Note: the PDK is modified. The flow below ran on IHP SG13G2 with a modified .lib file, in which the cells' delays, pin capacitances and power were randomly rescaled. The results are therefore not those of the original IHP SG13G2. The other PDK files (.lef, .gds, wire RC) are unchanged.

===== config.mk =====
export PLATFORM = ihp-sg13g2
export DESIGN_NAME = fifo_wr_arb
export DESIGN_NICKNAME = d
export VERILOG_FILES = /design/src/rtl/fifo_wr_arb.sv
export SDC_FILE = /design/constraint.sdc
export NUM_CORES = 1
export LEC_CHECK = 0
export BUFFER_PORTS_ARGS = -buffer_cell sg13g2_buf_2
export CORE_AREA = 22 22 85 88
export DETAILED_ROUTE_END_ITERATION = 8
export DIE_AREA = 0 0 107 110
export HOLD_SLACK_MARGIN = 0.12
export LIB_FILES = /design/modified/sg13g2_stdcell_typ_1p20V_25C.lib
export SLEW_MARGIN = 20
export SYNTH_ARGS = -nofsm -noshare
export SYNTH_HDL_FRONTEND = slang
export SYNTH_SLANG_ARGS = --single-unit

===== constraint.sdc =====
create_clock -name clk -period 2.4 [get_ports clk]
set_clock_uncertainty 0.05 [all_clocks]
set_input_delay 0.24 -clock clk [delete_from_list [all_inputs] [get_ports clk]]
set_output_delay 0.24 -clock clk [all_outputs]
set_load 0.05 [all_outputs]

===== src/rtl/fifo_wr_arb.sv =====
// ---------------------------------------------------------------------------
// fifo_wr_arb
// Two-requester write arbiter in front of an asymmetric FIFO. Each grant lets
// one requester push up to BURST write words (2*DATA_WIDTH bits each). Ties
// are broken against whoever was served last, so the two ports alternate.
//
// Ports
//   clk     : sole clock, rising edge
//   reset   : synchronous, active-high
//   req0/1  : requester n has a word waiting on datan
//   data0/1 : requester write words (2*DATA_WIDTH)
//   full    : FIFO full flag
//   wr      : FIFO write strobe
//   w_data  : FIFO write word (zero when idle)
//   ack0/1  : word on datan accepted this cycle
//   gnt     : registered one-hot grant (2'b01 port 0, 2'b10 port 1, 2'b00 idle)
// ---------------------------------------------------------------------------
module fifo_wr_arb #(
   parameter int DATA_WIDTH = 8,
   parameter int BURST      = 4
) (
   input  logic                    clk,
   input  logic                    reset,
   input  logic                    req0,
   input  logic [2*DATA_WIDTH-1:0] data0,
   input  logic                    req1,
   input  logic [2*DATA_WIDTH-1:0] data1,
   input  logic                    full,
   output logic                    wr,
   output logic [2*DATA_WIDTH-1:0] w_data,
   output logic                    ack0,
   output logic                    ack1,
   output logic [1:0]              gnt
);

   typedef enum logic [1:0] {
      IDLE = 2'd0,
      OWN0 = 2'd1,
      OWN1 = 2'd2
   } state_t;

   localparam logic [3:0] LAST_CNT = 4'(BURST - 1);

   state_t     r_state;
   logic [3:0] r_cnt;
   logic       r_last;
   logic [1:0] r_gnt;

   logic       w_ownReq;
   logic       w_otherReq;
   logic       w_grantEnd;

   // Pick out the request belonging to the current owner and the one from the
   // competing port, and steer the owner's data onto the FIFO bus. When idle
   // nothing is owned, so the bus is driven to zero.
   always_comb begin
      w_ownReq   = 1'b0;
      w_otherReq = 1'b0;
      w_data     = '0;
      case (r_state)
         OWN0: begin
            w_ownReq   = req0;
            w_otherReq = req1;
            w_data     = data0;
         end
         OWN1: begin
            w_ownReq   = req1;
            w_otherReq = req0;
            w_data     = data1;
         end
         default: begin
            w_ownReq   = 1'b0;
            w_otherReq = 1'b0;
            w_data     = '0;
         end
      endcase
   end

   // A write happens only while someone owns the bus, still has a word and the
   // FIFO has room. The ack goes to the owner in the same cycle. The grant
   // ends when the owner lets go or its final burst word is written; a drop
   // of req always wins over the burst limit since no word moves that cycle.
   assign wr         = w_ownReq & ~full;
   assign ack0       = (r_state == OWN0) & wr;
   assign ack1       = (r_state == OWN1) & wr;
   assign w_grantEnd = ~w_ownReq | (wr & (r_cnt == LAST_CNT));
   assign gnt        = r_gnt;

   // Arbitration state machine with burst counter and last-served tracking.
   // Reset marks port 1 as last served so port 0 wins the first tie. While
   // full stalls an owner that still requests, state and counter simply hold.
   // At grant end the other port gets the bus directly if it is waiting,
   // otherwise the same owner restarts a fresh burst, otherwise go idle.
   always_ff @(posedge clk) begin
      if (reset) begin
         r_state <= IDLE;
         r_cnt   <= 4'd0;
         r_last  <= 1'b1;
         r_gnt   <= 2'b00;
      end else begin
         case (r_state)
            IDLE: begin
               r_cnt <= 4'd0;
               if (req0 & (~req1 | r_last)) begin
                  r_state <= OWN0;
                  r_gnt   <= 2'b01;
               end else if (req1) begin
                  r_state <= OWN1;
                  r_gnt   <= 2'b10;
               end
            end
            OWN0, OWN1: begin
               if (w_grantEnd) begin
                  r_last <= (r_state == OWN1);
                  r_cnt  <= 4'd0;
                  if (w_otherReq) begin
                     r_state <= (r_state == OWN0) ? OWN1 : OWN0;
                     r_gnt   <= (r_state == OWN0) ? 2'b10 : 2'b01;
                  end else if (!w_ownReq) begin
                     r_state <= IDLE;
                     r_gnt   <= 2'b00;
                  end
               end else if (wr) begin
                  r_cnt <= r_cnt + 4'd1;
               end
            end
            default: begin
               r_state <= IDLE;
               r_cnt   <= 4'd0;
               r_gnt   <= 2'b00;
            end
         endcase
      end
   end

endmodule


===== ihp-sg13g2_excerpts/config.mk =====
# From ihp-sg13g2/config.mk (excerpt)
# The design's config.mk overrides what is set with ?=.
export DONT_USE_CELLS += \
sg13g2_lgcp_1 \
sg13g2_sighold \
sg13g2_slgcp_1 \
sg13g2_dfrbp_2
export IO_PLACER_V ?= Metal2
export IO_PLACER_H ?= Metal3
export CORE_MARGIN ?= 17.5
export PLACE_DENSITY ?= 0.65
export MIN_ROUTING_LAYER    ?= Metal2
export MAX_ROUTING_LAYER    ?= Metal5

===== ihp-sg13g2_excerpts/tech.lef =====
# From ihp-sg13g2/lef/sg13g2_tech.lef (excerpt)
LAYER Metal2
  TYPE ROUTING ;
  DIRECTION VERTICAL ;
  PITCH 0.48 ;
  WIDTH 0.20 ;
END Metal2
LAYER Metal3
  TYPE ROUTING ;
  DIRECTION HORIZONTAL ;
  PITCH 0.42 ;
  WIDTH 0.20 ;
END Metal3
LAYER Metal4
  TYPE ROUTING ;
  DIRECTION VERTICAL ;
  PITCH 0.48 ;
  WIDTH 0.20 ;
END Metal4
LAYER Metal5
  TYPE ROUTING ;
  DIRECTION HORIZONTAL ;
  PITCH 0.42 ;
  WIDTH 0.20 ;
END Metal5
# From ihp-sg13g2/lef/sg13g2_stdcell.lef (excerpt)
SITE CoreSite
  CLASS CORE ;
  SIZE 0.48 BY 3.78 ;
END CoreSite

===== ihp-sg13g2_excerpts/setRC.tcl =====
# From ihp-sg13g2/setRC.tcl (excerpt)
# kohm/um and pF/um, for estimates until the routed wires are extracted.
set_layer_rc -layer Metal2 -resistance 2.53519E-03 -capacitance 1.69121E-04
set_layer_rc -layer Metal3 -resistance 1.54329E-03 -capacitance 1.82832E-04
set_layer_rc -layer Metal4 -resistance 6.31424E-04 -capacitance 1.66454E-04
set_layer_rc -layer Metal5 -resistance 6.84051E-04 -capacitance 8.57431E-05
set_wire_rc -signal -resistance 2.07259E-03 -capacitance 1.73072E-04
set_wire_rc -clock -resistance 2.48603E-03 -capacitance 1.44812E-04

===== ihp-sg13g2_excerpts/modified/cells.lib =====
/* Modified .lib (not the original IHP SG13G2 values) */
/* An excerpt, not the whole library; the values are the modified ones that the flow read. It holds,
   for a selection of cell families, the type with the most instances after synthesis of run 1. Some
   cells of the worst setup path after synthesis of run 1 are included. Some of that path's arcs
   have their delay table, with only the index points near the path's slews and loads. Further
   tables are examples, with their first few index points only. Other cells, attributes and tables
   are omitted. */
/* /design/modified/sg13g2_stdcell_typ_1p20V_25C.lib (modified) */
library (sg13g2_stdcell_typ_1p20V_25C) {
  delay_model : table_lookup;
  capacitive_load_unit (1,pf);
  leakage_power_unit : "1pW";
  time_unit : "1ns";
  voltage_unit : "1V";
  nom_voltage : 1.2;
  power_lut_template (POWER_7x7ds1) {
    variable_1 : input_transition_time;
    variable_2 : total_output_net_capacitance;
  }
  lu_table_template (TIMING_DELAY_7x7ds1) {
    variable_1 : input_net_transition;
    variable_2 : total_output_net_capacitance;
  }
  power_lut_template (passive_POWER_7x1ds1) {
    variable_1 : input_transition_time;
  }
  cell (sg13g2_a22oi_1) {
    area : 10.8486;
    cell_leakage_power : 108.315;
    pin (Y) {
      direction : "output";
      function : "!((A1*A2)+(B1*B2))";
      max_capacitance : 0.3;
      timing () {
        related_pin : "A1";
        timing_sense : negative_unate;
        timing_type : combinational;
        cell_rise (TIMING_DELAY_7x7ds1) {
          index_1 ("0.0186, 0.0966, 0.174");
          index_2 ("0.001, 0.0234");
          values ( \
            "0.0519123, 0.178128", \
            "0.0787469, 0.210102", \
            "0.0947045, 0.236716" \
          );
        }
      }
      internal_power () {
        related_pin : "B2";
        rise_power (POWER_7x7ds1) {
          index_1 ("0.0186, 0.0966");
          index_2 ("0.001, 0.0234, 0.039");
          values ( \
            "0.0040001, 0.00437782, 0.00435958", \
            "0.00359075, 0.00402828, 0.00412168" \
          );
        }
      }
    }
    pin (A1) {
      direction : "input";
      capacitance : 0.00220356;
    }
    pin (A2) {
      direction : "input";
      capacitance : 0.00219794;
    }
    pin (B1) {
      direction : "input";
      capacitance : 0.00215689;
    }
    pin (B2) {
      direction : "input";
      capacitance : 0.00214093;
    }
  }
  cell (sg13g2_and3_1) {
    area : 12.7008;
    cell_leakage_power : 85.064;
    pin (X) {
      direction : "output";
      function : "(A*B*C)";
      max_capacitance : 0.3;
      timing () {
        related_pin : "A";
        timing_sense : positive_unate;
        timing_type : combinational;
        cell_rise (TIMING_DELAY_7x7ds1) {
          index_1 ("0.0186, 0.0966");
          index_2 ("0.001, 0.0234, 0.039");
          values ( \
            "0.102486, 0.188679, 0.238797", \
            "0.138738, 0.225513, 0.275959" \
          );
        }
      }
    }
    pin (A) {
      direction : "input";
      capacitance : 0.00235822;
    }
    pin (B) {
      direction : "input";
      capacitance : 0.0023384;
    }
    pin (C) {
      direction : "input";
      capacitance : 0.00234591;
    }
  }
  cell (sg13g2_buf_1) {
    area : 7.2576;
    cell_leakage_power : 45.23;
    pin (X) {
      direction : "output";
      function : "A";
      max_capacitance : 0.3;
      timing () {
        related_pin : "A";
        timing_sense : positive_unate;
        timing_type : combinational;
        cell_rise (TIMING_DELAY_7x7ds1) {
          index_1 ("0.0186, 0.0966, 0.174");
          index_2 ("0.001, 0.0234");
          values ( \
            "0.0427428, 0.0991709", \
            "0.0713579, 0.128336", \
            "0.0892577, 0.14687" \
          );
        }
      }
    }
    pin (A) {
      direction : "input";
      capacitance : 0.00153911;
    }
  }
  cell (sg13g2_dfrbpq_1) {
    area : 48.9888;
    cell_leakage_power : 306.31;
    pin (Q) {
      direction : "output";
      function : "IQ";
      max_capacitance : 0.3;
      timing () {
        related_pin : "CLK";
        timing_sense : non_unate;
        timing_type : rising_edge;
        cell_rise (TIMING_DELAY_7x7ds1) {
          index_1 ("0.0186, 0.0966");
          index_2 ("0.039, 0.0648");
          values ( \
            "0.378767, 0.481541", \
            "0.433482, 0.535744" \
          );
        }
      }
    }
    pin (CLK) {
      direction : "input";
      capacitance : 0.00213265;
      internal_power () {
        rise_power (passive_POWER_7x1ds1) {
          index_1 ("0.0186, 0.0966");
          values ( \
            "0.0118201, 0.0114067" \
          );
        }
      }
    }
    pin (D) {
      direction : "input";
      capacitance : 0.00109311;
    }
    pin (RESET_B) {
      direction : "input";
      capacitance : 0.00391673;
    }
    ff (IQ,IQN) {
      clear : "RESET_B'";
      clocked_on : "CLK";
      next_state : "D";
    }
  }
  cell (sg13g2_inv_1) {
    area : 5.4432;
    cell_leakage_power : 25.2013;
    pin (Y) {
      direction : "output";
      function : "!(A)";
      max_capacitance : 0.3;
      timing () {
        related_pin : "A";
        timing_sense : negative_unate;
        timing_type : combinational;
        cell_rise (TIMING_DELAY_7x7ds1) {
          index_1 ("0.0186, 0.0966, 0.174");
          index_2 ("0.001, 0.0234, 0.039");
          values ( \
            "0.0273511, 0.112913, 0.170422", \
            "0.0529784, 0.169414, 0.229215", \
            "0.0657809, 0.21417, 0.280945" \
          );
        }
      }
      internal_power () {
        related_pin : "A";
        rise_power (POWER_7x7ds1) {
          index_1 ("0.0186, 0.0966");
          index_2 ("0.001, 0.0234, 0.039");
          values ( \
            "0.0015791, 0.00203063, 0.00202442", \
            "0.00157864, 0.00177928, 0.00185901" \
          );
        }
      }
    }
    pin (A) {
      direction : "input";
      capacitance : 0.00283878;
    }
  }
  cell (sg13g2_nand2_1) {
    area : 7.2576;
    cell_leakage_power : 34.1232;
    pin (Y) {
      direction : "output";
      function : "!(A*B)";
      max_capacitance : 0.3;
      timing () {
        related_pin : "B";
        timing_sense : negative_unate;
        timing_type : combinational;
        cell_fall (TIMING_DELAY_7x7ds1) {
          index_1 ("0.0186, 0.0966, 0.174");
          index_2 ("0.001, 0.0234");
          values ( \
            "0.0294512, 0.107667", \
            "0.0501433, 0.13865", \
            "0.0621358, 0.164942" \
          );
        }
      }
    }
    pin (A) {
      direction : "input";
      capacitance : 0.00245304;
    }
    pin (B) {
      direction : "input";
      capacitance : 0.0025314;
    }
  }
  cell (sg13g2_nor2_1) {
    area : 7.2576;
    cell_leakage_power : 46.4372;
    pin (Y) {
      direction : "output";
      function : "!(A+B)";
      max_capacitance : 0.3;
      timing () {
        related_pin : "B";
        timing_sense : negative_unate;
        timing_type : combinational;
        cell_rise (TIMING_DELAY_7x7ds1) {
          index_1 ("0.0186, 0.0966");
          index_2 ("0.039, 0.0648");
          values ( \
            "0.353428, 0.556471", \
            "0.401932, 0.605756" \
          );
        }
      }
    }
    pin (A) {
      direction : "input";
      capacitance : 0.00261498;
    }
    pin (B) {
      direction : "input";
      capacitance : 0.00251039;
    }
  }
  cell (sg13g2_nor2b_2) {
    area : 12.7008;
    pin (Y) {
      direction : "output";
      function : "!(A+!B_N)";
      max_capacitance : 0.6;
      timing () {
        related_pin : "B_N";
        timing_sense : positive_unate;
        timing_type : combinational;
        cell_rise (TIMING_DELAY_7x7ds1) {
          index_1 ("0.0966, 0.174, 0.3294");
          index_2 ("0.001, 0.0468, 0.078");
          values ( \
            "0.15972, 0.345414, 0.468828", \
            "0.194307, 0.381087, 0.504453", \
            "0.245088, 0.434058, 0.557476" \
          );
        }
      }
    }
    pin (A) {
      direction : "input";
      capacitance : 0.00487762;
    }
    pin (B_N) {
      direction : "input";
      capacitance : 0.0023052;
    }
  }
  cell (sg13g2_o21ai_1) {
    area : 9.072;
    cell_leakage_power : 96.2464;
    pin (Y) {
      direction : "output";
      function : "!((A1+A2)*B1)";
      max_capacitance : 0.3;
      timing () {
        related_pin : "A1";
        timing_sense : negative_unate;
        timing_type : combinational;
        cell_rise (TIMING_DELAY_7x7ds1) {
          index_1 ("0.0186, 0.0966, 0.174");
          index_2 ("0.001, 0.0234, 0.039");
          values ( \
            "0.0641678, 0.214682, 0.317745", \
            "0.0915344, 0.245791, 0.349125", \
            "0.109329, 0.272414, 0.376127" \
          );
        }
      }
    }
    pin (A1) {
      direction : "input";
      capacitance : 0.00222522;
    }
    pin (A2) {
      direction : "input";
      capacitance : 0.0022048;
    }
    pin (B1) {
      direction : "input";
      capacitance : 0.00211836;
    }
  }
  cell (sg13g2_or2_1) {
    area : 9.072;
    cell_leakage_power : 43.6601;
    pin (X) {
      direction : "output";
      function : "(A+B)";
      max_capacitance : 0.3;
      timing () {
        related_pin : "A";
        timing_sense : positive_unate;
        timing_type : combinational;
        cell_rise (TIMING_DELAY_7x7ds1) {
          index_1 ("0.0186, 0.0966");
          index_2 ("0.001, 0.0234, 0.039");
          values ( \
            "0.0704584, 0.152926, 0.207217", \
            "0.116913, 0.200035, 0.254393" \
          );
        }
      }
    }
    pin (A) {
      direction : "input";
      capacitance : 0.00180219;
    }
    pin (B) {
      direction : "input";
      capacitance : 0.0016769;
    }
  }
  cell (sg13g2_tiehi) {
    area : 7.2576;
    cell_leakage_power : 23.2264;
    pin (L_HI) {
      direction : "output";
      function : "1";
    }
  }
  cell (sg13g2_xnor2_1) {
    area : 14.5152;
    cell_leakage_power : 77.9068;
    pin (Y) {
      direction : "output";
      function : "!(A^B)";
      max_capacitance : 0.3;
      timing () {
        related_pin : "A";
        timing_sense : non_unate;
        timing_type : combinational;
        cell_rise (TIMING_DELAY_7x7ds1) {
          index_1 ("0.0186, 0.0966, 0.174");
          index_2 ("0.001, 0.0234, 0.039");
          values ( \
            "0.0592917, 0.203192, 0.301218", \
            "0.0893122, 0.238255, 0.336678", \
            "0.107961, 0.26854, 0.367813" \
          );
        }
      }
    }
    pin (A) {
      direction : "input";
      capacitance : 0.00382282;
    }
    pin (B) {
      direction : "input";
      capacitance : 0.00346005;
    }
  }
}

# results with the modified .lib
# The excerpt's cells in the synthesized netlist of run 1
# synth_cell_usage
lib_cell	n	total_area_um2
inv_1	19	103.4
a22oi_1	16	173.6
dfrbpq_1	7	342.9
nand2_1	5	36.3
o21ai_1	4	36.3
nor2_1	4	29.0
buf_1	3	21.8
nor2b_2	2	25.4
or2_1	2	18.1
xnor2_1	1	14.5
and3_1	1	12.7
tiehi	1	7.3
types not in the excerpt (14)	30	337.5
all cells	95	1158.8

# Cell delays on the worst setup path before layout of run 1
# No wires, ideal clock.
# synth_launch
path_type	flip-flop to output port
launch_clk_at_ns	0.0000
# synth_arcs
lib_cell	pins	edge_in_out	input_slew_ns	output_load_pF	arc_delay_ns	out_arrival_ns
dfrbpq_1	CLK->Q	rise->rise	0.0000	0.0542	0.4262	0.4262
nor2b_2	B_N->Y	rise->rise	0.3237	0.0176	0.3117	0.7378
nand2_1	B->Y	rise->fall	0.1733	0.0085	0.0966	0.8344
nor2_1	B->Y	fall->rise	0.0648	0.0500	0.4690	1.3034
# synth_path_end
arrival_ns	1.3034
t_required_ns	2.1100
path_slack_ns	0.8066

# results with the modified .lib
==> results by stage, run 1 <==
Synth:
- Sequential elements use 29.6% of the synthesized area.
- The synthesized instance count is 95.
- In the post-synthesis netlist, the cell with the most instances is sg13g2_inv_1.
- For this run, the number of Yosys warnings is 1.
- Yosys attributes the largest share of cell area to sg13g2_dfrbpq_1 30%, sg13g2_a22oi_1 15%, sg13g2_inv_1 8.9%.
- Of the post-synthesis cell area, the dominant cell type holds 29.6%.
- The mapped netlist covers 1160 um2.
- Of all cell types, the one taking the most synthesized area is sg13g2_dfrbpq_1.
- For this run, the leading register cell type out of synthesis is sg13g2_dfrbpq_1.
- The count of state elements after synthesis is 7.
- The netlist uses 26 different library cells.
- Ranked by instance count, the synthesized netlist is headed by 19 x sg13g2_inv_1, 16 x sg13g2_a22oi_1, 7 x sg13g2_dfrbpq_1.
- The post-synthesis area per instance is 12.2 um2.

Floorplanning:
- The vertical die dimension is 110 um.
- The floorplan step set the die width to 107 um.
- The effective utilization at floorplan is 28.7%.
- In this run the count of I/O pins placed on the die edge is 58.
- The die covers 11800 um2.
- The region available for standard cell placement spans 4040 um2.
- For this floorplan the total number of well-tap instances is 0.
- The floorplan has 17 rows.

Pwr:
- The internal power component is 303 uW.
- Summed over all cells, the static leakage comes to 62.9 nW.
- VDD sags by at most 0.00131 V.
- In this run the power spent charging and discharging nets is 121 uW.
- In this run switching power makes up 28.5% of total power.
- The share of power burned in the clock network is 18.2%.
- Of the total power, combinational logic draws 39.9%.
- The total power consumption of the routed design is 424 uW.
- The power density of the placed cells is 239 nW/um2.
- Registers are responsible for 41.9% of the overall power.

GRT:
- After global routing the overflow that remains totals 0.
- The global-route total usage across every layer is 4.10%.
- The wire length of the first global-routing pass is 5.25 mm.
- Entering global routing, the biggest net connects 9 pins.
- The initial antenna violation count is 0.
- The number of global-route vias before repair is 837.

Clocking:
- The post-cts repair resize count is 0.
- In this run the number of H-tree levels came out at 1.
- The clock network latency to the later pin of the worst-skew pair is 0.12 ns.
- The number of hold-repair buffers added at the cts stage is 0.
- TritonCTS built the clock tree.
- The register clock-pin slew on the reported worst setup and hold paths is 0.04 ns.
- Buffers added to address setup during post-CTS repair amount to 0.
- The number of buffers on the longest clock path is 2.
- The cell at the root of the clock tree is sg13g2_buf_2.
- CTS saw 7 sinks.
- In this run, CTS created clock tree buffers numbering 3.

STA:
- The smallest clock period supported by the final layout is computed as 1.53 ns.
- Derived from the worst setup path, the maximum achievable clock frequency is 0.653 GHz.
- For the pin with the worst max-slew slack, the measured transition is 0.204 ns.
- The count of final hold-check violations was 0.
- The total of endpoints with negative setup slack in the final report is 0.
- The final total negative setup slack is 0 ns.
- Dividing the final minimum period by the clock period gives 63.8%.
- The final number of max-transition violations is 0.
- The max-fanout violation count is 0.
- Setup repair after global routing left no endpoint under its margin.
- The relative max-transition margin is 91.9%.

Status:
- The flow ran to the end, and the final reports show no timing, DRC or antenna violations.

Worst setup path:
- STA classifies the critical path endpoint as an output port.
- In this run the worst path has a maximum fanout of 8.
- The startpoint type of the worst setup path is a register.
- Data on the critical path arrives at its endpoint at 1.24 ns.
- The required arrival time at the worst endpoint is 2.11 ns.
- The critical path is of the register to output port type.

Detailed routing:
- After detailed routing, the number of remaining DRC violations is 0.
- The total detailed-routing wirelength is 3.73 mm.
- After the first detailed-routing iteration, the DRC count stood at 32.
- The routed layout has 856 vias.
- The count of antenna-violating nets left after detailed routing is 0.
- The pre-antenna-repair detailed-routing pass consisted of 4 iterations.
- Dividing the detail-routed via count by the number of cells gives 5.22.
- The wire length per cell is 22.8 um.

Placement:
- Input and output buffers added on the ports amount to 57.
- Detailed placement ended at an HPWL of 3.29 mm.
- The final weighted congestion of routability-driven global placement is 0.566.

Finish:
- The net count of the finished layout is 202.
- Compared with the post-synthesis result, the final layout area differs by 53.1%.
- The footprint of the multi-input gates is 675 um2.
- The register area is 343 um2.
- Cells with a size suffix above 1 make up 39.6% of the layout.
- The number of antenna cells inserted is 0.
- The layout has 255 filler cells.

Min path:
- The worst hold path belongs to the class input pin to register.

Run:
- Across the run, the number of max-cap violations was 0.
-- kinds of logic after synthesis --
family	count (synthesis)	synth area share, %
other cells	1	0.626
xor+xnor	2	2.51
simple gates	29	25.1
buf+inv	23	11.6
flops	7	29.6
compound gates	33	30.6
-- registers in the layout, indices dropped and copies added (netlist names) --
| register | count |
|---|---|
| r_cnt | 4 |
| gnt | 2 |
| r_last | 1 |
-- final timing paths --
check	start	slack (ns)	depth (start not counted)	end
worst max-delay path	gnt[0]$_SDFFE_PP0P_	0.87	6	w_data[3]
worst min-delay path	reset	0.21	2	gnt[0]$_SDFFE_PP0P_
worst max register to register	gnt[0]$_SDFFE_PP0P_	1.19	4	r_cnt[0]$_SDFFE_PP0P_
worst min register to register	r_cnt[1]$_SDFFE_PP0P_	0.40	2	r_cnt[1]$_SDFFE_PP0P_
-- critical path, cell delays in order (launching register included) --
cell and delay [ns]:
sg13g2_dfrbpq_1 0.34, sg13g2_nor2b_2 0.23, sg13g2_buf_1 0.14, sg13g2_buf_1 0.14, sg13g2_a22oi_1 0.09, sg13g2_inv_1 0.05, sg13g2_buf_2 0.13
-- power by group through the flow --
stage / logic [mW] / clock network [mW] / registers [mW]
after global routing: 0.178 / 0.0845 / 0.178
after detailed placement: 0.168 / 0 / 0.179
final: 0.169 / 0.0772 / 0.177
after floorplan: 0.0996 / 0 / 0.182
after global placement: 0.167 / 0 / 0.179
after CTS: 0.169 / 0.0806 / 0.177
-- per-layer routing --
layer   vias to the layer above  routed length (um)  GRT usage, %  share of wire [%]
Metal2                      384                1410          7.88                 38
Metal3                        8                2300          8.38                 62
Metal5                        -                   0             0                  0
Metal1                      464                   -             -                  -
Metal4                        0                  23             0               0.62
-- cell type report --
type	instances	share of cell area, %
multi-input cells	64	38.0
repair buffers	63	31.6
flip-flops and latches	7	19.3
inverters	19	5.83
tie cells	7	2.86
clock buffers	4	2.35
-- per-stage QoR --
step | worst slack [ns] | hold slack, ns | cells | util [%] | instance area [um2]
after global routing | 0.747 | 0.199 | 164 | 43.9 | 1770
after CTS | 0.857 | 0.200 | 164 | 43.9 | 1770
after global placement | 1.06 | 0.343 | 160 | 42.9 | 1730
final | 0.870 | 0.208 | 164 | 43.9 | 1770
after floorplan | 0.807 | 0.259 | 101 | - | 1200
after detailed placement | 1.02 | 0.339 | 160 | 42.9 | 1730
-- placed cells by master, fill, tap and decap left out, drive strengths merged, types with 4 or more instances in the layout --
master  count
a22oi      16
a21oi       6
a21o        6
o21ai       4
nor2        4
inv        19
tiehi       7
buf        67
nor2b       5
dfrbpq      7
nand2       5
(Power assumes the default switching activity.)
==> run 2: changes to the inputs <==
clock period = 1.4 ns   (was 2.4 ns; I/O delays follow)
# results with the modified .lib
==> run 2 against run 1 <==
Compared with the run above: routed wire length increased by 2.3%; global-route usage increased by 0.21 points; setup slack got worse by 0.77 ns; critical path depth unchanged; power increased by 74%; core utilization increased by 0.99 points; first-iteration DRC count decreased by 6.3%; critical path type unchanged; cell count increased by 1.2%; final area increased by 2.2%.
==> results by stage, run 2 (synthesis gave the netlist of run 1 again) <==
Placement:
- The worst slack after detailed placement is 0.167 ns (-0.852 ns).
- The number of input and output port buffers inserted was 57 (unchanged).
- The final weighted congestion of routability-driven global placement was 0.568 (+0.25%).
- The HPWL after detailed placement came to 3.36 mm (+2.0%).
- The total cell area at the placement stage was 1740 um2 (+0.63%).

Worst setup path:
- The required arrival time at the worst endpoint is 1.21 ns (-0.90 ns).
- The startpoint type of the worst setup path is a register.
- The type of destination of the critical path is an output port.
- The highest net fanout along the worst path is 8 (unchanged).
- The data arrival time of the worst path is 1.11 ns (-0.13 ns).
- The critical path in this run is classified as register to output port.

Clocking:
- The number of buffers on the longest clock path is 2 (unchanged).
- The clock network latency to the later pin of the worst-skew pair came to 0.13 ns (about the same).
- The clock net sink count is 7 (unchanged).
- The register clock-pin slew on the reported worst setup and hold paths is 0.04 ns (about the same).
- The cell at the root of the clock tree is sg13g2_buf_2.
- TritonCTS built the clock tree.
- The number of buffers added by the clock tree synthesis step is 3 (unchanged).
- The H-tree depth reported by CTS is 1 (unchanged).

STA:
- The final number of max-transition violations is 0 (unchanged).
- Setup repair after global routing left no endpoint under its margin.
- The final total negative setup slack is 0 ns (unchanged).
- Subtracting the final worst setup slack from the clock period gives 1.30 ns.
- After layout, the worst path uses 93.1% of the clock period.
- The worst slack on hold paths is 0.209 ns (+0.00100 ns).
- The setup slack after layout is 0.0968 ns (-0.773 ns).
- The total of endpoints with negative setup slack in the final report is 0 (unchanged).
- The transition time of the tightest slew-check pin is 0.190 ns (-0.0134 ns).
- Derived from the worst setup path, the maximum achievable clock frequency is 0.767 GHz.
- The max-fanout violation count is 0 (unchanged).
- The relative max-transition margin came to 92.4% (+0.53 points).
- The count of final hold-check violations is 0 (unchanged).

GRT:
- The initial antenna violation count is 0 (unchanged).
- The wire length of the first global-routing pass is 5.50 mm (+4.8%).
- The number of global-route vias before repair is 842 (+0.60%).
- The global-route congestion overflow total is 0 (unchanged).
- The maximum number of pins on one net before global-route repair is 9 (unchanged).
- The global-route total usage across every layer came to 4.30% (+0.21 points).

Floorplanning:
- The placement row count is 17 (unchanged).
- The vertical die dimension is 110 um (unchanged).
- The number of tapcells is 0 (unchanged).
- The effective utilization at floorplan is 28.7% (unchanged).
- The die width is 107 um (unchanged).
- The total I/O pin count is 58 (unchanged).
- The area enclosed by the die boundary is 11800 um2 (unchanged).
- The placeable core region is 4040 um2 (unchanged).

Finish:
- The flip-flop count of the largest register after layout is 4 (unchanged).
- The number of antenna cells inserted is 0 (unchanged).
- Counting flops per register, the top entry is r_cnt.
- The most common cell after layout, fill and taps aside is sg13g2_buf_2.
- The area of all placed cells without fillers is 1810 um2 (+2.2%).
- In the layout the commonest cells are 61 x sg13g2_buf_2, 19 x sg13g2_inv_1, 16 x sg13g2_a22oi_1.
- The share of layout cells above drive strength 1 is 42.2% (+2.5 points).
- The area growth from synthesis to layout is 56.5%.
- The net count of the finished layout came to 204 (+0.99%).

Pwr:
- The power density of the placed cells is 406 nW/um2 (+70%).
- The total power consumption of the routed design is 737 uW (+74%).
- The static leakage power was 62.2 nW (-1.1%).
- The worst supply voltage drop on vdd is 0.00242 V (+85%).

Status:
- The run finished with clean final reports.

Detailed routing:
- The total detailed-routing wirelength is 3.82 mm (+2.3%).
- The average vias per placed instance is 5.20 (-0.28%).
- The count of antenna-violating nets left after detailed routing is 0 (unchanged).
- The count of TritonRoute iterations in the first routing pass is 4 (unchanged).
- The detailed router's first-iteration violation count was 30 (-6.3%).
- The wire length per cell is 23.0 um (+1.0%).
- The number of vias after detailed routing is 864 (+0.93%).
- The count of unresolved DRC violations after routing was 0 (unchanged).

Min path:
- The worst min-delay path category is input pin to register.

Run:
- The max-capacitance violation count is 0 (unchanged).
-- run 2: cell type report --
type / count / area [um2]
multi-input combinational: 64 / 686
tie: 7 / 50.8
timing repair buffer: 65 / 586
sequential: 7 / 347
clock buffer: 4 / 41.7
inverter: 19 / 103
fill: 252 / 2230
-- run 2: timing repair --
item,in CTS,in global routing
endpoints found under the setup margin,0,9
gates resized for setup,0,3
setup buffers,0,1
hold endpoints to repair,1,0
hold buffers,1,0
-- run 2: final timing paths --
kind	start	to	slack [ns]	cells past startpoint
max	gnt[0]$_SDFFE_PP0P_	w_data[7]	0.1	6
min reg2reg	r_cnt[1]$_SDFFE_PP0P_	r_cnt[1]$_SDFFE_PP0P_	0.40	2
min	req1	gnt[0]$_SDFFE_PP0P_	0.21	3
max reg2reg	gnt[0]$_SDFFE_PP0P_	r_cnt[0]$_SDFFE_PP0P_	0.22	5
-- run 2: worst max-delay path, stage by stage (launching register included) --
cell             delay [ns]
sg13g2_dfrbpq_2        0.30
sg13g2_nor2b_2         0.19
sg13g2_buf_1           0.13
sg13g2_buf_2           0.11
sg13g2_a22oi_1         0.08
sg13g2_inv_1           0.05
sg13g2_buf_2           0.13
-- run 2: per-stage QoR --
step / util, % / instances
floorplan: - / 101
global placement: 43.2 / 160
detailed placement: 43.2 / 160
CTS: 44.6 / 165
global route: 44.9 / 166
finish: 44.9 / 166
-- run 2: routing by layer --
layer	vias to the layer above	wire (um)	track usage, %
Metal4	0	49	0
Metal5	-	0	0
Metal2	385	1490	8.58
Metal1	467	-	-
Metal3	12	2270	8.57
-- run 2: report_power, final --
part	switching, mW	total, mW	internal (mW)
combinational	0.162	0.295	0.133
clock	0.0424	0.136	0.0935
sequential	0.00627	0.305	0.299
total	0.211	0.737	0.526
==> run 3: changes to the inputs <==
SETUP_SLACK_MARGIN = 0.5   (was not set)
clock period = 1.29 ns   (was 1.4 ns; I/O delays follow)
# results with the modified .lib
==> run 3 against run 2 <==
Compared with the run above: count of clock-buffer cells in the layout unchanged; critical path type is now register to register; sequential share of layout area decreased by 4.6 points; via count increased by 17%; cell count increased by 12%; final area increased by 34%; first-iteration DRC count increased by 77%; critical endpoint is now gnt[0]$_SDFFE_PP0P_; core utilization increased by 15 points; global-route usage increased by 1.2 points.
==> results by stage, run 3 (synthesis gave the netlist of run 1 again) <==
Floorplanning:
- The total I/O pin count is 58 (unchanged).
- The placement row count was 17 (unchanged).
- The placeable core region was 4040 um2 (unchanged).
- The area enclosed by the die boundary was 11800 um2 (unchanged).
- The vertical die dimension was 110 um (unchanged).
- The effective utilization at floorplan is 28.7% (unchanged).
- The die width came to 107 um (unchanged).
- The number of tapcells is 0 (unchanged).

Finish:
- The share of layout cells above drive strength 1 is 59.1% (+17 points).
- The net count of the finished layout came to 224 (+9.8%).
- The most common cell after layout, fill and taps aside is sg13g2_buf_2.
- The area of all placed cells without fillers is 2430 um2 (+34%).
- The final non-filler cell total is 186 (+12%).
- In the layout the commonest cells are 50 x sg13g2_buf_2, 21 x sg13g2_buf_8, 16 x sg13g2_a22oi_1, 16 x sg13g2_inv_4, 14 x sg13g2_buf_1.
- The count of filler cells inserted in the layout is 217 (-14%).
- The number of antenna cells inserted is 0 (unchanged).
- The area growth from synthesis to layout is 110%.
- The register containing the most flip-flops in the final layout is r_cnt.
- The flip-flop count of the largest register after layout is 4 (unchanged).

Clocking:
- The number of buffers added by the clock tree synthesis step came to 3 (unchanged).
- TritonCTS built the clock tree.
- The H-tree depth reported by CTS is 1 (unchanged).
- The clock net sink count is 7 (unchanged).
- The number of buffers on the longest clock path was 2 (unchanged).
- The clock network latency to the later pin of the worst-skew pair is 0.13 ns (about the same).
- The cell sitting at the root of the clock tree is a sg13g2_buf_2.
- The register clock-pin slew on the reported worst setup and hold paths is 0.04 ns (about the same).

STA:
- The relative max-transition margin came to 93.9% (+1.5 points).
- The max-fanout violation count came to 0 (unchanged).
- The maximum clock frequency is 0.890 GHz.
- In the finished design, the share of the clock period the worst path needs comes to 87.1%.
- The total of endpoints with negative setup slack in the final report came to 0 (unchanged).
- The count of final hold-check violations came to 0 (unchanged).
- The final number of max-transition violations is 0 (unchanged).
- Setup repair after global routing could not meet its margin everywhere.
- The final critical delay including setup and external delays is 1.12 ns.
- The transition time of the tightest slew-check pin was 0.152 ns (-0.0381 ns).
- The final total negative setup slack was 0 ns (unchanged).

Detailed routing:
- The count of unresolved DRC violations after routing came to 0 (unchanged).
- The count of TritonRoute iterations in the first routing pass is 4 (unchanged).
- The count of antenna-violating nets left after detailed routing was 0 (unchanged).
- The average vias per placed instance was 5.43 (+4.3%).
- The wire length on Metal3 came to 2.12 mm (-6.9%).
- The detailed router's first-iteration violation count was 53 (+77%).
- The sum of Metal4 wire segment lengths after detailed routing was 182 um (+270%).
- The wire length per cell is 25.4 um (+11%).
- The total detailed-routing wirelength is 4.73 mm (+24%).
- The detailed-routing wirelength on Metal2 is 2.43 mm (+63%).
- The number of vias after detailed routing is 1010 (+17%).

GRT:
- The global-route congestion overflow total was 0 (unchanged).
- The number of global-route vias before repair is 977 (+16%).
- The initial antenna violation count was 0 (unchanged).
- The global-route total usage across every layer is 5.45% (+1.2 points).
- The wire length of the first global-routing pass is 6.83 mm (+24%).
- The maximum number of pins on one net before global-route repair is 9 (unchanged).

Pwr:
- The switching power is 269 uW (+28%).
- The static leakage power is 54.6 nW (-12%).
- The share of power burned in the clock network is 15.3% (-3.2 points).
- The worst supply voltage drop on vdd is 0.00243 V (+0.56%).
- The combinational group share of total power was 51.2% (+11 points).
- The fraction of power consumed by sequential logic is 33.5% (-7.9 points).
- The power density of the placed cells is 403 nW/um2 (-0.69%).
- The proportion of total power due to net switching was 27.5% (-1.2 points).
- The internal power component is 711 uW (+35%).

Placement:
- The number of input and output port buffers inserted was 57 (unchanged).
- The HPWL after detailed placement is 3.49 mm (+3.7%).
- The total cell area at the placement stage is 1850 um2 (+6.2%).
- The final weighted congestion of routability-driven global placement is 0.559 (-1.6%).
- The cell count after placement was 161 (+0.63%).

Min path:
- The path class of the tightest hold or removal check is input pin to register.

Worst setup path:
- The required arrival time at the worst endpoint is 1.17 ns (-0.04 ns).
- The highest net fanout along the worst path is 3 (-5).
- The data arrival time of the worst path is 1.00 ns (-0.11 ns).
- The startpoint type of the worst setup path is a register.
- The register-to-register path setup slack is 0.17 ns (-0.05 ns).
- The worst setup path is captured at a register.
- The kind of critical path is register to register.

Run:
- The max-capacitance violation count is 0 (unchanged).

Status:
- The run finished with clean final reports.
-- run 3: changes by cell type in the layout (fill, tap and decap cells not counted), moves of 8 or more --
cell / change
sg13g2_buf_8: +21
sg13g2_buf_1: +8
sg13g2_buf_2: -11
sg13g2_inv_1: -16
sg13g2_inv_4: +16
-- run 3: per-stage QoR --
stage	hold slack, ns	setup slack [ns]	power [mW]	utilization, %
floorplan	0.148	0.135	0.555	-
global placement	0.228	0.154	0.676	45.8
detailed placement	0.231	0.108	0.679	45.8
CTS	0.124	0.200	0.967	58.7
global route	0.123	0.115	1.01	60.2
finish	0.130	0.167	0.980	60.2
-- run 3: repair_timing --
action	4_1_cts	5_1_grt
hold buffers	1	0
resized for setup	49	12
pin swaps	23	20
endpoints found under the hold margin	1	0
endpoints found under the setup margin	26	28
setup buffers	18	2
-- run 3: layer usage --
layer	track usage (%)	part of all wire, %	up-vias
Metal3	8.03	45	43
Metal2	14.4	51	459
Metal5	0	0	-
Metal1	-	-	508
Metal4	0.0817	3.8	0
-- run 3: path summary, 6_finish.rpt --
path                                         endpoint             startpoint  depth (start not counted)
worst max register to register    gnt[0]$_SDFFE_PP0P_  r_cnt[3]$_SDFFE_PP0P_                          6
worst max-delay path              gnt[0]$_SDFFE_PP0P_  r_cnt[3]$_SDFFE_PP0P_                          6
worst min-delay path              r_last$_SDFFE_PP1P_                  reset                          2
worst min register to register  r_cnt[1]$_SDFFE_PP0P_  r_cnt[1]$_SDFFE_PP0P_                          3
-- run 3: worst max-delay path, cell delays in order (launching register included) --
cell and delay (ns):
sg13g2_dfrbpq_2 0.26, sg13g2_or2_1 0.12, sg13g2_buf_1 0.07, sg13g2_buf_1 0.07, sg13g2_o21ai_1 0.07, sg13g2_a21o_1 0.13
sg13g2_a221oi_1 0.15
-- run 3: final cells by class --
cell class	instances	area (um2)	area share, %
clock buffer	4	41.7	1.72
tie	7	50.8	2.09
multi-input combinational	64	728	29.9
timing repair buffer	85	1070	44.0
sequential	7	352	14.5
inverter	19	191	7.84
-- run 3: power by group through the flow --
stage	sequential (mW)	clock (mW)	combinational [mW]
after floorplan	0.341	0	0.213
after global placement	0.335	0	0.341
after detailed placement	0.336	0	0.344
after CTS	0.328	0.155	0.485
after global routing	0.329	0.162	0.524
final	0.328	0.150	0.502
